$ cat src/rtl/cpu_pkg.sv
// Shared CPU definitions: ALU opcodes and the multiply sequencer state type.
package cpu_pkg;

  localparam logic [2:0] ALU_AND = 3'b000;
  localparam logic [2:0] ALU_OR  = 3'b001;
  localparam logic [2:0] ALU_ADD = 3'b010;
  localparam logic [2:0] ALU_SRL = 3'b011;
  localparam logic [2:0] ALU_SLL = 3'b101;
  localparam logic [2:0] ALU_SUB = 3'b110;
  localparam logic [2:0] ALU_SLT = 3'b111;

  typedef enum logic [2:0] {
    IDLE,
    ABS_M,
    ABS_Q,
    MUL,
    NEG_LO,
    NEG_HI,
    DONE
  } mul_state_t;

endpackage

$ cat src/rtl/mul_seq_if.sv
// Request/result and shared-ALU signals of the MULT/MULTU sequencer.
interface mul_seq_if #(
  parameter int WIDTH = 32
) ();

  // start is sampled only while busy=0 (IDLE); once accepted, busy stays high
  // until the cycle after the single-cycle done pulse, when hi/lo hold the product.
  logic             start;
  logic             is_signed;
  logic [WIDTH-1:0] op_a;
  logic [WIDTH-1:0] op_b;
  logic             busy;
  logic             done;
  logic [WIDTH-1:0] hi;
  logic [WIDTH-1:0] lo;

  // Shared ALU: mul_seq owns the ALU inputs whenever alu_req=1.
  logic             alu_req;
  logic [2:0]       alu_ctl;
  logic [WIDTH-1:0] alu_a;
  logic [WIDTH-1:0] alu_b;
  logic [WIDTH-1:0] alu_result;

  modport master (
    output start, is_signed, op_a, op_b, alu_result,
    input  busy, done, hi, lo, alu_req, alu_ctl, alu_a, alu_b
  );

  modport slave (
    input  start, is_signed, op_a, op_b, alu_result,
    output busy, done, hi, lo, alu_req, alu_ctl, alu_a, alu_b
  );

endinterface

$ cat src/rtl/mul_seq.sv
// Multi-cycle MULT/MULTU sequencer: shift-add multiply through the shared ALU,
// with optional sign fix-up, writing the 64-bit product into HI/LO.
module mul_seq
  import cpu_pkg::*;
#(
  parameter int WIDTH = 32,
  parameter int CNT_W = 5
) (
  input  logic       clk,
  input  logic       rst,
  mul_seq_if.slave   bus,
  output mul_state_t dbg_state
);

  localparam logic [CNT_W-1:0] CNT_LAST = CNT_W'(WIDTH - 1);
  localparam logic [WIDTH-1:0] ONE      = WIDTH'(1);

  mul_state_t       state;
  logic [WIDTH-1:0] m_q;
  logic [WIDTH-1:0] hi_q;
  logic [WIDTH-1:0] lo_q;
  logic [CNT_W-1:0] cnt;
  logic             neg;
  logic             sgn;
  logic             borrow;
  logic             busy_q;
  logic             done_q;

  logic [2:0]       ctl;
  logic [WIDTH-1:0] a_in;
  logic [WIDTH-1:0] b_in;
  logic             carry;

  // ALU operands are a pure function of state so the result arrives in-cycle.
  always_comb begin
    ctl  = ALU_AND;
    a_in = '0;
    b_in = '0;
    case (state)
      ABS_M: begin
        ctl  = ALU_SUB;
        b_in = m_q;
      end
      ABS_Q: begin
        ctl  = ALU_SUB;
        b_in = lo_q;
      end
      MUL: begin
        ctl  = ALU_ADD;
        a_in = hi_q;
        b_in = lo_q[0] ? m_q : '0;
      end
      NEG_LO: begin
        ctl  = ALU_SUB;
        b_in = lo_q;
      end
      NEG_HI: begin
        ctl  = ALU_ADD;
        a_in = ~hi_q;
        b_in = borrow ? '0 : ONE;
      end
      default: begin
        ctl  = ALU_AND;
        a_in = '0;
        b_in = '0;
      end
    endcase
  end

  // An unsigned add wrapped exactly when its result is below an operand.
  assign carry = (bus.alu_result < hi_q);

  always_ff @(posedge clk) begin
    if (rst) begin
      state  <= IDLE;
      m_q    <= '0;
      hi_q   <= '0;
      lo_q   <= '0;
      cnt    <= '0;
      neg    <= 1'b0;
      sgn    <= 1'b0;
      borrow <= 1'b0;
      busy_q <= 1'b0;
      done_q <= 1'b0;
    end else begin
      done_q <= 1'b0;
      case (state)
        IDLE: begin
          if (bus.start) begin
            m_q    <= bus.op_a;
            lo_q   <= bus.op_b;
            hi_q   <= '0;
            cnt    <= '0;
            neg    <= bus.is_signed & (bus.op_a[WIDTH-1] ^ bus.op_b[WIDTH-1]);
            sgn    <= bus.is_signed;
            busy_q <= 1'b1;
            state  <= bus.is_signed ? ABS_M : MUL;
          end
        end
        ABS_M: begin
          if (m_q[WIDTH-1]) m_q <= bus.alu_result;
          state <= ABS_Q;
        end
        ABS_Q: begin
          if (lo_q[WIDTH-1]) lo_q <= bus.alu_result;
          state <= MUL;
        end
        MUL: begin
          hi_q <= {carry, bus.alu_result[WIDTH-1:1]};
          lo_q <= {bus.alu_result[0], lo_q[WIDTH-1:1]};
          cnt  <= cnt + 1'b1;
          if (cnt == CNT_LAST) begin
            if (sgn) begin
              state <= NEG_LO;
            end else begin
              state  <= DONE;
              done_q <= 1'b1;
            end
          end
        end
        NEG_LO: begin
          // Negation is only committed when the signs differed; the slot is
          // always spent so signed latency does not depend on the operands.
          if (neg) begin
            lo_q   <= bus.alu_result;
            borrow <= (lo_q != '0);
          end
          state <= NEG_HI;
        end
        NEG_HI: begin
          if (neg) hi_q <= bus.alu_result;
          state  <= DONE;
          done_q <= 1'b1;
        end
        DONE: begin
          busy_q <= 1'b0;
          state  <= IDLE;
        end
        default: begin
          busy_q <= 1'b0;
          state  <= IDLE;
        end
      endcase
    end
  end

  assign bus.busy    = busy_q;
  assign bus.done    = done_q;
  assign bus.hi      = hi_q;
  assign bus.lo      = lo_q;
  assign bus.alu_req = busy_q & ~done_q;
  assign bus.alu_ctl = ctl;
  assign bus.alu_a   = a_in;
  assign bus.alu_b   = b_in;
  assign dbg_state   = state;

endmodule

$ cat src/flat_wrapper.sv
// flat-port wrapper written by rule: the top's interface ports become plain ports
module mul_seq_flat import cpu_pkg::*;
#(
  parameter int WIDTH = 32,
  parameter int CNT_W = 5
)
  (clk, rst, dbg_state, bus_start, bus_is_signed, bus_op_a, bus_op_b, bus_alu_result, bus_busy, bus_done, bus_hi, bus_lo, bus_alu_req, bus_alu_ctl, bus_alu_a, bus_alu_b);
  mul_seq_if #(.WIDTH(WIDTH)) bus_i ();
  input  logic clk;
  input  logic rst;
  output mul_state_t dbg_state;
  input wire logic [$bits(bus_i.start)-1:0] bus_start;
  input wire logic [$bits(bus_i.is_signed)-1:0] bus_is_signed;
  input wire logic [$bits(bus_i.op_a)-1:0] bus_op_a;
  input wire logic [$bits(bus_i.op_b)-1:0] bus_op_b;
  input wire logic [$bits(bus_i.alu_result)-1:0] bus_alu_result;
  output wire logic [$bits(bus_i.busy)-1:0] bus_busy;
  output wire logic [$bits(bus_i.done)-1:0] bus_done;
  output wire logic [$bits(bus_i.hi)-1:0] bus_hi;
  output wire logic [$bits(bus_i.lo)-1:0] bus_lo;
  output wire logic [$bits(bus_i.alu_req)-1:0] bus_alu_req;
  output wire logic [$bits(bus_i.alu_ctl)-1:0] bus_alu_ctl;
  output wire logic [$bits(bus_i.alu_a)-1:0] bus_alu_a;
  output wire logic [$bits(bus_i.alu_b)-1:0] bus_alu_b;
  assign bus_i.start = bus_start;
  assign bus_i.is_signed = bus_is_signed;
  assign bus_i.op_a = bus_op_a;
  assign bus_i.op_b = bus_op_b;
  assign bus_i.alu_result = bus_alu_result;
  assign bus_busy = bus_i.busy;
  assign bus_done = bus_i.done;
  assign bus_hi = bus_i.hi;
  assign bus_lo = bus_i.lo;
  assign bus_alu_req = bus_i.alu_req;
  assign bus_alu_ctl = bus_i.alu_ctl;
  assign bus_alu_a = bus_i.alu_a;
  assign bus_alu_b = bus_i.alu_b;
  mul_seq #(.WIDTH(WIDTH), .CNT_W(CNT_W)) u_core (.clk(clk), .rst(rst), .bus(bus_i), .dbg_state(dbg_state));
endmodule
$ cat config.mk
export PLATFORM = asap7
export DESIGN_NAME = mul_seq_flat
export DESIGN_NICKNAME = d
export VERILOG_FILES = /design/src/rtl/cpu_pkg.sv /design/src/rtl/mul_seq_if.sv /design/src/rtl/mul_seq.sv /design/src/flat_wrapper.sv
export SDC_FILE = /design/constraint.sdc
export NUM_CORES = 1
export LEC_CHECK = 0
export CAP_MARGIN = 0
export CORE_UTILIZATION = 45
export CORNER = BC
export DETAILED_ROUTE_END_ITERATION = 12
export DONT_BUFFER_PORTS = 1
export PLACE_DENSITY = 0.67
export SYNTH_ARGS = -nofsm -noshare
export SYNTH_HDL_FRONTEND = slang
export SYNTH_SLANG_ARGS = --single-unit
$ cat constraint.sdc
# times in ps, capacitances in fF
create_clock -name clk -period 210 [get_ports clk]
set_input_delay 10.5 -clock clk [delete_from_list [all_inputs] [get_ports clk]]
set_output_delay 10.5 -clock clk [all_outputs]
set_load 10 [all_outputs]
* Word-level counts from Yosys, hierarchy flattened
Index checks and enable logic that the tools add are counted.
Cells by class: add/sub/neg operators 1, magnitude comparators 1, equal/unequal tests 12, mux-type cells 26, bitwise operators 6, reduce and logical (&&, ||, !) cells 20
Operator list (number):
- $pmux W32 S4 | 2
- $mux W32 | 7
- $pmux W32 S2 | 2
- $pmux W32 S3 | 1
- $lt A32 B32 Y1 | 1
- $not A32 Y32 | 1
- $reduce_bool A32 Y1 | 1
- $pmux W3 S6 | 1
- $reduce_and A2 Y1 | 6
- $ne A2 B1 Y1 const B | 5
- $pmux W5 S2 | 1
- $reduce_and A3 Y1 | 3
- $eq A3 B2 Y1 const B | 2
- $eq A3 B3 Y1 const B | 2
- $mux W3 | 2
- $pmux W3 S2 | 1
- $add A5 B1 Y5 const B | 1
- $eq A5 B5 Y1 const B | 1
- $mux W5 | 1
- $reduce_or A5 Y1 | 1
- $mux W1 | 4
- $mux W2 | 2
- $pmux W1 S2 | 2
- $reduce_and A4 Y1 | 1
- other kinds (11) | 15
Word-level totals: register bits after elaboration 109, input bits 100, output and inout port bits 137, word-level logic and storage cells 78

* Logic depth before layout (Yosys ltp)
Gate-level depths: netlist (run 1).
depth after elaboration 4, mapped depth 9, depth with buffers taken out 6

* Worst setup path before layout (run 1)
OpenSTA, ideal clock, no wires.
path kind register to output, start point reg u_core.state[0] (netlist: u_core.dbg_state[0]), end point out bus_alu_a[10], arrival time 207.2 ps, data required time 199.5 ps, path slack -7.7 ps, stages on the path, launching flop included 7, buffers on the path 3, cells stage by stage DFFHQNx1 INVx2 AND3x1 BUFx2 BUFx3 BUFx2 AO21x1
Between the ends: longest elaborated chain between the ends 2, elaborated cells on any way between the ends 3, classes of those cells 2 x eq/ne; 1 x mux
Ends and longest elaborated chain:
- start, declared | line mul_seq.sv:18 | mul_state_t state;
- start signal, assigned | line mul_seq.sv:97 | state <= bus.is_signed ? ABS_M : MUL;
- $eq A3 B3 Y1 / $eq A3 B2 Y1 (equally long branches) | line mul_seq.sv:39 | case (state)
- $pmux W32 S2 (*) | line mul_seq.sv:39
- end, declared | line flat_wrapper.sv:23 | output wire logic [$bits(bus_i.alu_a)-1:0] bus_alu_a;
Every way passes the cells marked *; elsewhere a longest branch is shown, timed or not.

* Worst setup path after layout (run 1)
start point reg u_core.state[0] (netlist: u_core.dbg_state[0]), end point out bus_alu_b[28]
Between the ends: longest elaborated chain between the ends 3, elaborated cells on any way between the ends 7, classes of those cells 5 x eq/ne; 1 x mux; 1 x reduce/logical
Ends and longest elaborated chain:
- $eq A3 B2 Y1 / $eq A3 B3 Y1 (equally long branches) | line mul_seq.sv:39
- $reduce_or A2 Y1 (no line)
- $pmux W32 S4 (*) | line mul_seq.sv:39
- end, declared | line flat_wrapper.sv:24 | output wire logic [$bits(bus_i.alu_b)-1:0] bus_alu_b;
Marked as above.

==> impl_metrics.csv, run 1 <==
group,metric,value,unit
run_status,status,"complete, but fails checks",
run_status,failed_checks,"negative setup slack",
power,p_per_area,20600,nW/um^2
timing,grt_setup_unrepaired,"true",
yosys,synthesis.nets,917,
placement,globalplace.congestion,0.587,
setup_path,crit_required,200,ps
power,seqPwrFrac,33.2,%
clocking,clk_latency,50,ps
timing,setup_tns,-2304,ps
setup_path,r2r_start,"u_core.dbg_state[2]$_SDFFE_PP0P_",
setup_path,path_max_fanout,17,
grt,overflow,0,
yosys,syn_avg_cell_area,0.128,um^2
job,drv_cap,0,
grt,grt_first_pass_wirelength,5.31,mm
floorplan,ioPinCount,237,
setup_path,start_kind,"register",
layout,instances_no_fill,1361,
worst_hold_path,worstHoldStart,"bus_alu_result[27]",
yosys,synth_cells,817,
layout,fillers,998,
yosys,synth.distinct_cells,34,
route,dr.pass1.iters,4,
clocking,cts_inserted_buffers,9,
yosys,synth_seq_area_share,30.4,%
yosys,yosysWarnings,1,
power,sw_frac_of_total,41.0,%
route,drc_errors,0,
route,dr.first_iter.drc_count,249,
clocking,cts-root-buf,"BUFx4",
clocking,clock_path_buffers,2,
timing,min_period,236,ps
timing,finClkSkew,3.55,ps
setup_path,rrSetupSlack,-21,ps
setup_path,reg2reg_to,"u_core.bus.lo[26]$_SDFFE_PP0P_",
grt,first_global_vias,9620,
setup_path,criticalPathCategory,"reg -> out",
power,power.switching,1.30,mW
floorplan,floorplan.initialDensity,45.5,%
placement,hpwl,2.29,mm
route,ant_nets,0,
setup_path,rr_worst_depth,11,
route,routed_via_density,8.01,
floorplan,die_y,17.2,um
yosys,ys_ff_latch,109,
timing,timing.final.crit_share,113,%
timing,max_slew_margin,45.6,%
yosys,async_flop_share,0,%
yosys,synth_top_area_cell,"DFFHQNx1",
floorplan,dieArea,297,um^2
floorplan,fp.dieW,17.2,um
layout,fin_nets,1344,
power,p_total,3.17,mW
route,wl,3.88,mm
layout,syn_to_final_growth,47.1,%
setup_path,critPathCaptureType,"primary output",
route,wl_per_cell,2.85,um
timing,worst_pin_slew,174,ps
timing,setup_viol,128,
layout,diodes,0,
grt,grt_use_total,14.1,%
power,peakVddDrop,7060,uV
worst_hold_path,hold_path_end,"u_core.m_q[27]$_SDFFE_PP0P_",
power,combPwrFrac,53.2,%
floorplan,rows,56,
worst_hold_path,hp-class,"in -> reg",
placement,placedCellCount,1041,
clocking,htree_num_levels,3,
setup_path,worstPathArrival,226,ps
clocking,cts_tree,"done",
power,p_int,1.87,mW
placement,dp_slack,1.02,ps
route,dr_total_vias,10904,
power,power_leakage,111,nW
timing,hold_slack,1.36,ps
floorplan,core_area,229,um^2
timing,slew_viol_final,0,
worst_hold_path,hold-path-cell-count,5,
timing,hold_violations,0,
power,clockPowerShare,13.7,%
yosys,ys.flop_type,"DFFHQNx1",
timing,final.setup.worst_slack,-26.3,ps
timing,fmax,4230,MHz
yosys,synthDominantCellAreaShare,30.4,%
clocking,clock-sinks,109,
clocking,clkTransAtPathRegs,24,ps
grt,grt_max_degree,40,
yosys,yosys-top-cells-area,"DFFHQNx1 (30%), NAND2x1 (6.5%), AO222x2 (5.4%), OA211x2 (5.2%), AO221x1 (4.9%)",
layout,drive_above_1_share,61.6,%
yosys,syn_area,104,um^2
placement,portBuffers,0,
-- cell usage after synthesis, types with 7 or more instances --
cell        n
BUFx3       9
AO21x1     50
AO222x2    32
AND4x1     14
AND2x2     43
OA21x2     42
AO221x1    35
OR3x1      10
OA211x2    47
AOI21x1     9
DFFHQNx1  109
NOR2x1     37
OAI22x1    33
NAND2x1    77
AND3x1     10
INVx1      79
AOI22x1    31
BUFx2      52
XOR2x2     23
AND5x1      7
BUFx6f      8
AND3x2     28
-- timing repair --
item / in CTS / in global routing
setup buffers: 11 / 29
pin swaps: 7 / 56
endpoints found under the hold margin: 108 / 24
gates resized for setup: 45 / 90
gates cloned: 7 / 17
hold buffers: 216 / 26
setup endpoints to repair: 66 / 158
-- power by group through the flow --
stage               logic (mW)  clock network, mW  registers [mW]
detailed placement        1.32                  0            1.07
global route              1.72              0.449            1.05
CTS                       1.48              0.429            1.04
finish                    1.68              0.433            1.05
global placement          1.31                  0            1.07
floorplan                 1.06                  0            1.06
-- state kept, by name, indices dropped and copies added, names as in the netlist --
name	count
u_core.borrow	1
u_core.bus.busy	1
u_core.bus.done	1
u_core.bus.hi	32
u_core.bus.lo	32
u_core.cnt	5
u_core.dbg_state	3
u_core.m_q	32
u_core.neg	1
u_core.sgn	1
-- per-stage QoR --
stage / cell area (um^2) / util [%]
6_report: 154 / 66.9
5_1_grt: 154 / 66.9
4_1_cts: 143 / 62.5
3_5_place_dp: 123 / 53.4
3_3_place_gp: 123 / 53.4
2_1_floorplan: 104 / -
-- cell families (layout without fill, tap and decap cells) --
logic type,Yosys count,count (layout),share of synthesized area [%]
simple gates,233,233,20.3
xor+xnor,23,23,3.53
compound gates,290,290,35.3
flops,109,109,30.4
buf+inv,155,587,9.62
other cells,1,1,0.0419
fa+ha+maj,6,6,0.754
-- final cells by class --
type | count | area [um^2] | share of cell area (%)
multi-input combinational | 552 | 64.5 | 42.0
timing repair buffer | 489 | 48.5 | 31.6
sequential | 109 | 31.8 | 20.7
inverter | 82 | 3.73 | 2.43
tap | 112 | 3.27 | 2.13
clock buffer | 13 | 1.41 | 0.921
clock inverter | 3 | 0.219 | 0.142
tie | 1 | 0.0437 | 0.0285
-- worst max-delay path, cell delays in order (launching register included) --
cell and delay (ps):
DFFHQNx2 51, INVx3 18, NAND2x1 9, AO21x1 23, BUFx6f 21, OAI22x1 20
BUFx6f 20
-- metal layers --
metal,routed length [um],part of all wire [%],track usage [%]
M2,1210,31,30.0
M3,1900,49,29.6
M4,571,15,4.39
M5,206,5.3,4.27
M6,0,0,0
M7,0,0,0
-- how the worst max path moves through the flow --
stage,startpoint,to,slack [ps]
3_5_place_dp,u_core.dbg_state[1]$_SDFFE_PP0P_,u_core.bus.hi[6]$_SDFFE_PP0P_,1
3_3_place_gp,u_core.dbg_state[0]$_SDFFE_PP0P_,bus_alu_a[8],4
5_1_grt,u_core.dbg_state[2]$_SDFFE_PP0P_,bus_alu_a[4],-31
4_1_cts,u_core.dbg_state[0]$_SDFFE_PP0P_,bus_alu_b[0],-23
2_1_floorplan,u_core.dbg_state[0]$_SDFFE_PP0P_,bus_alu_a[10],-8
6_report,u_core.dbg_state[0]$_SDFFE_PP0P_,bus_alu_b[28],-26
-- layout by cell type (no fill, tap or decap), drive strengths merged, types with 33 or more instances in the layout --
cell,netlist,final
AND2,43,43
AND3,38,38
AO21,50,50
AO221,35,35
BUF,73,502
DFFHQN,109,109
INV,82,85
NAND2,77,77
NOR2,37,37
OA21,42,42
OA211,47,47
OAI22,33,33
Note: power is estimated with default switching activity, not from simulation.
==> inputs of run 2 (changes only) <==
Settings changed: CORE_ASPECT_RATIO from default to 1.75.
==> run 2 against run 1 <==
Against the previous run:
- routed wire length increased by 4.5%
- design area increased by 1.2%
- register-to-register slack about the same
- setup slack got worse by 9.9 ps
- count of clock-buffer cells in the layout decreased by 1
- non-clock buffer count increased by 14
- first-iteration DRC count increased by 17%
- sequential power about the same
- highest routed layer unchanged
- sequential share of layout area decreased by 0.26 points
- the flow still finishes with violations (negative setup slack)
- via count increased by 1.5%
- cell count increased by 3.7%
==> impl_metrics.csv, run 2 (synthesis gave the netlist of run 1 again) <==
group,metric,value,unit
timing,slew_viol_final,0,
route,drc_errors,0,
grt,top_usage_layer,"M3",
route,routed_via_density,7.85,
route,dr_total_vias,11073,
clocking,clock_path_buffers,2,
setup_path,path_buf_inv,5,
route,dr.first_iter.drc_count,292,
timing,hold_slack,2.31,ps
setup_path,path_max_fanout,6,
placement,hpwl,2.51,mm
setup_path,slowest_delay,53,ps
power,clockPowerShare,14.5,%
placement,dp_slack,0.286,ps
timing,worst_pin_slew,184,ps
worst_hold_path,hp-class,"in -> reg",
grt,first_global_vias,9895,
power,power_leakage,112,nW
grt,grt_use_total,15.0,%
power,sw_frac_of_total,41.1,%
clocking,cts_inserted_buffers,9,
floorplan,floorplan.initialDensity,45.7,%
setup_path,crit_required,200,ps
timing,max_slew_margin,42.6,%
setup_path,start_kind,"register",
timing,hold_violations,0,
layout,fin_nets,1359,
setup_path,crit_chain,"INVx4, BUFx12f, AO21x2, BUFx6f, BUFx12f, OAI22x1, BUFx6f",
timing,finClkSkew,4.22,ps
timing,setup_viol,129,
run_status,status,"complete, but fails checks",
layout,diodes,0,
power,p_total,3.14,mW
floorplan,fp.dieW,13.5,um
floorplan,dieArea,299,um^2
setup_path,criticalPathCategory,"reg -> out",
power,combPwrFrac,52.1,%
setup_path,critPathCaptureType,"primary output",
clocking,clock-sinks,109,
grt,grt_use_m4,3.89,%
power,seqPwrFrac,33.4,%
floorplan,die_y,22.2,um
grt,overflow,0,
layout,seq_area,31.8,um^2
placement,portBuffers,0,
placement,placedCellCount,1086,
layout,final_cell_area,155,um^2
route,wl,4.06,mm
layout,syn_to_final_growth,48.8,%
timing,final.setup.worst_slack,-36.2,ps
timing,timing.final.crit_share,117,%
route,ant_nets,0,
layout,instances_no_fill,1411,
power,p_int,1.85,mW
layout,multi_input_area,64.7,um^2
job,drv_cap,0,
clocking,cts_tree,"done",
timing,grt_setup_unrepaired,"true",
timing,min_period,246,ps
grt,use_m2,26.4,%
clocking,clk_latency,52,ps
setup_path,worstPathArrival,236,ps
layout,fillers,933,
placement,placed_area,125,um^2
layout,final_common_cell,"BUFx2",
power,peakVddDrop,6910,uV
placement,globalplace.congestion,0.596,
setup_path,critPathSlowestCell,"DFFHQNx2",
power,p_per_area,20200,nW/um^2
clocking,clkTransAtPathRegs,24,ps
grt,m3_usage,35.5,%
clocking,htree_num_levels,3,
grt,grt_first_pass_wirelength,5.48,mm
grt,grt_max_degree,55,
power,power.switching,1.29,mW
route,wl_per_cell,2.87,um
route,dr.pass1.iters,4,
floorplan,core_area,229,um^2
floorplan,rows,74,
layout,layout_common_cells,"BUFx2 (262), BUFx3 (117), DFFHQNx1 (108), BUFx6f (101), INVx1 (79)",
run_status,failed_checks,"negative setup slack",
floorplan,ioPinCount,237,
setup_path,crit_family,"buffers and inverters",
timing,fmax,4060,MHz
clocking,cts-root-buf,"BUFx4",
layout,drive_above_1_share,60.9,%
[run 2: changes by cell type in the layout (fill, tap and decap cells not counted), moves of 3 or more]
cell	previous run	this run
AND2x2	38	26
BUFx4	9	12
AND2x4	5	17
NAND2x2	23	11
BUFx6f	108	101
BUFx3	112	117
NAND2x1	54	66
BUFx2	247	262
[run 2: final cells by class]
cell class,count,share of cell area [%]
Clock buffer,12,0.967
Clock inverter,3,0.141
Inverter,82,2.43
Multi-Input combinational cell,553,41.7
Sequential cell,109,20.5
Tap cell,148,2.78
Tie cell,1,0.0282
Timing Repair Buffer,503,31.5
[run 2: power by group through the flow]
stage	clock network, mW	logic (mW)	registers, mW
after detailed placement	0	1.34	1.07
final	0.456	1.64	1.05
after CTS	0.452	1.50	1.04
after floorplan	0	1.06	1.06
after global placement	0	1.32	1.07
after global routing	0.471	1.68	1.05
[run 2: repair_timing]
action	CTS	global route
gates resized for setup	35	87
setup buffers	12	27
setup endpoints to repair	65	153
cloned	4	11
hold buffers	224	35
pin swaps	7	15
hold endpoints to repair	108	38
[run 2: per-layer routing]
| layer | wire length (um) | part of all wire (%) | vias up |
|---|---|---|---|
| M1 | - | - | 3867 |
| M2 | 1100 | 27 | 5843 |
| M3 | 2200 | 54 | 1109 |
| M4 | 449 | 11 | 254 |
| M5 | 310 | 7.6 | 0 |
| M6 | 0 | 0 | 0 |
| M7 | 0 | 0 | - |
[run 2: path summary, 6_finish.rpt]
check / to / cells after the start / start / slack, ps
setup / recovery: bus_alu_b[29] / 7 / u_core.dbg_state[1]$_SDFFE_PP0P_ / -36
hold / removal: u_core.bus.hi[23]$_SDFFE_PP0P_ / 4 / bus_alu_result[24] / 2
setup reg to reg: u_core.bus.hi[11]$_SDFFE_PP0P_ / 8 / u_core.dbg_state[1]$_SDFFE_PP0P_ / -20
hold reg to reg: u_core.m_q[0]$_SDFFE_PP0P_ / 2 / u_core.m_q[0]$_SDFFE_PP0P_ / 50
[run 2: tightest hold or removal path, delay by kind of cell]
family,cells,cell delay (ps)
buffers and inverters,2,27
AO/OA/AOI/OAI,1,18
AND/OR/NAND/NOR,1,12
[run 2: through the flow]
stage          TNS [ps]  util (%)
6_report          -3038      67.9
5_1_grt           -3755      67.9
4_1_cts           -2168      63.6
3_5_place_dp          0      54.5
3_3_place_gp          0      54.5
2_1_floorplan      -231         -
==> inputs of run 3 (changes only) <==
Settings changed: BUFFER_PORTS_ARGS from default to -buffer_cell BUFx4_ASAP7_75t_R, DONT_BUFFER_PORTS 1 to default, PLACE_DENSITY 0.67 to 0.77.
==> run 3 against run 2 <==
Against the previous run:
- the run still ends with negative setup slack unresolved
- worst hold slack got worse by 0.70 ps
- sequential cell count unchanged
- design area increased by 4.3%
- critical endpoint is now u_core.bus.hi[24]$_SDFFE_PP0P_
- combinational power increased by 7%
- via count decreased by 5.0%
- setup slack improved by 7.5 ps
==> impl_metrics.csv, run 3 (synthesis gave the netlist of run 1 again) <==
group,metric,value,unit
floorplan,die_y,22.2,um
setup_path,criticalPathCategory,"reg -> reg",
setup_path,slowest_delay,52,ps
floorplan,dieArea,299,um^2
layout,seq_area,31.8,um^2
layout,fillers,1073,
grt,grt_max_degree,71,
layout,fin_nets,1348,
timing,fmax,4190,MHz
timing,setup_viol,141,
clocking,clk_latency,53,ps
run_status,status,"complete, but fails checks",
clocking,cts-root-buf,"BUFx4",
timing,slew_viol_final,0,
timing,grt_setup_unrepaired,"true",
placement,portBuffers,235,
setup_path,crit_family,"buffers and inverters",
clocking,htree_num_levels,3,
power,seqPwrFrac,31.8,%
clocking,clkTransAtPathRegs,26,ps
route,drc_errors,0,
layout,diodes,0,
grt,grt_use_total,13.8,%
floorplan,core_area,229,um^2
setup_path,crit_chain,"BUFx3, BUFx6f, BUFx6f, OR3x1, OA211x2, BUFx3, BUFx6f, NAND2x1, AND3x2",
route,dr_total_vias,10523,
setup_path,path_buf_inv,5,
timing,max_slew_margin,70.0,%
run_status,failed_checks,"negative setup slack",
grt,first_global_vias,9635,
setup_path,worstPathArrival,283,ps
route,routed_via_density,7.51,
timing,timing.final.crit_share,114,%
floorplan,ioPinCount,237,
setup_path,critPathSlowestCell,"DFFHQNx2",
floorplan,rows,74,
setup_path,critPathCaptureType,"register",
setup_path,path_common_cell,"BUFx6f",
timing,finClkSkew,4.38,ps
clocking,clock_path_buffers,2,
timing,final.setup.worst_slack,-28.7,ps
route,dr.pass1.iters,4,
worst_hold_path,hp-class,"in -> reg",
timing,hold_violations,0,
route,wl_per_cell,2.61,um
route,dr.first_iter.drc_count,184,
layout,drive_above_1_share,61.5,%
placement,globalplace.congestion,0.565,
timing,min_period,239,ps
power,p_int,1.98,mW
clocking,cts_inserted_buffers,9,
timing,worst_pin_slew,96.0,ps
layout,final_common_cell,"BUFx4",
power,power.switching,1.32,mW
floorplan,fp.dieW,13.5,um
floorplan,floorplan.initialDensity,45.7,%
placement,placedCellCount,1186,
power,p_per_area,20400,nW/um^2
layout,syn_to_final_growth,55.2,%
layout,layout_common_cells,"BUFx4 (180), BUFx2 (138), BUFx6f (112), DFFHQNx1 (108), INVx1 (79)",
power,power_leakage,120,nW
job,drv_cap,0,
clocking,clock-sinks,109,
grt,grt_first_pass_wirelength,5.10,mm
route,ant_nets,0,
placement,hpwl,2.40,mm
power,sw_frac_of_total,39.9,%
setup_path,crit_required,254,ps
grt,overflow,0,
setup_path,start_kind,"register",
setup_path,path_max_fanout,8,
route,wl,3.65,mm
power,combPwrFrac,53.0,%
clocking,cts_tree,"done",
layout,multi_input_area,65.3,um^2
power,clockPowerShare,15.2,%
timing,hold_slack,1.62,ps
power,peakVddDrop,6380,uV
layout,instances_no_fill,1401,
run 3: cell types whose count changed in the layout (fill, tap and decap cells not counted), sizes merged:
| cell | previous run | this run |
|---|---|---|
| BUF | 515 | 505 |
| INV | 85 | 86 |
| OA211 | 48 | 47 |
run 3: what timing repair did:
action | in CTS | in global routing
pin swaps | 5 | 85
setup endpoints to repair | 64 | 162
setup buffers | 16 | 18
hold endpoints to repair | 96 | 4
resized for setup | 186 | 123
hold buffers | 131 | 4
cloned | 10 | 20
run 3: area by class of cell:
type / instances / share of cell area [%]
inverter: 82 / 2.29
sequential: 109 / 19.6
timing repair buffer: 493 / 33.9
multi-input combinational: 552 / 40.3
tie: 1 / 0.0270
clock buffer: 12 / 1.03
clock inverter: 4 / 0.198
tap: 148 / 2.66
run 3: path summary, 6_finish.rpt:
check / end / slack [ps] / startpoint / cells past startpoint
hold reg to reg: u_core.m_q[0]$_SDFFE_PP0P_ / 49 / u_core.m_q[0]$_SDFFE_PP0P_ / 2
setup / recovery: u_core.bus.hi[24]$_SDFFE_PP0P_ / -29 / u_core.dbg_state[0]$_SDFFE_PP0P_ / 9
hold / removal: u_core.m_q[17]$_SDFFE_PP0P_ / 2 / bus_alu_result[17] / 5
setup reg to reg: u_core.bus.hi[24]$_SDFFE_PP0P_ / -29 / u_core.dbg_state[0]$_SDFFE_PP0P_ / 9
run 3: routing by layer:
layer	track usage, %	share of wire [%]	wire, um	vias up
M5	5.69	5.4	197	0
M2	25.7	30	1090	5643
M6	0	0	0	0
M7	0	0	0	-
M1	-	-	-	3843
M4	3.51	10	371	185
M3	31.5	55	1990	852
run 3: worst register-to-register path: stages (launching register included):
cell and delay (ps):
DFFHQNx2 52, BUFx3 18, BUFx6f 13, BUFx6f 15, OR3x1 25, OA211x2 37
BUFx3 22, BUFx6f 15, NAND2x1 13, AND3x2 21
run 3: stage by stage:
step	setup WS (ps)	setup TNS [ps]	util [%]	cell area [um^2]	total power, mW
detailed placement	2.99	0	58.1	133	2.50
CTS	-26.5	-2251	66.5	152	3.10
floorplan	-7.70	-231	-	104	2.12
global placement	5.02	0	58.1	133	2.50
global route	-35.4	-3721	70.8	162	3.36
finish	-28.7	-2876	70.8	162	3.30
run 3: power by group through the flow:
stage               logic [mW]  clock network, mW  registers, mW
floorplan                 1.06                  0           1.06
CTS                       1.56              0.496           1.04
global placement          1.43                  0           1.07
detailed placement        1.43                  0           1.07
finish                    1.75              0.500           1.05
global route              1.79              0.519           1.06
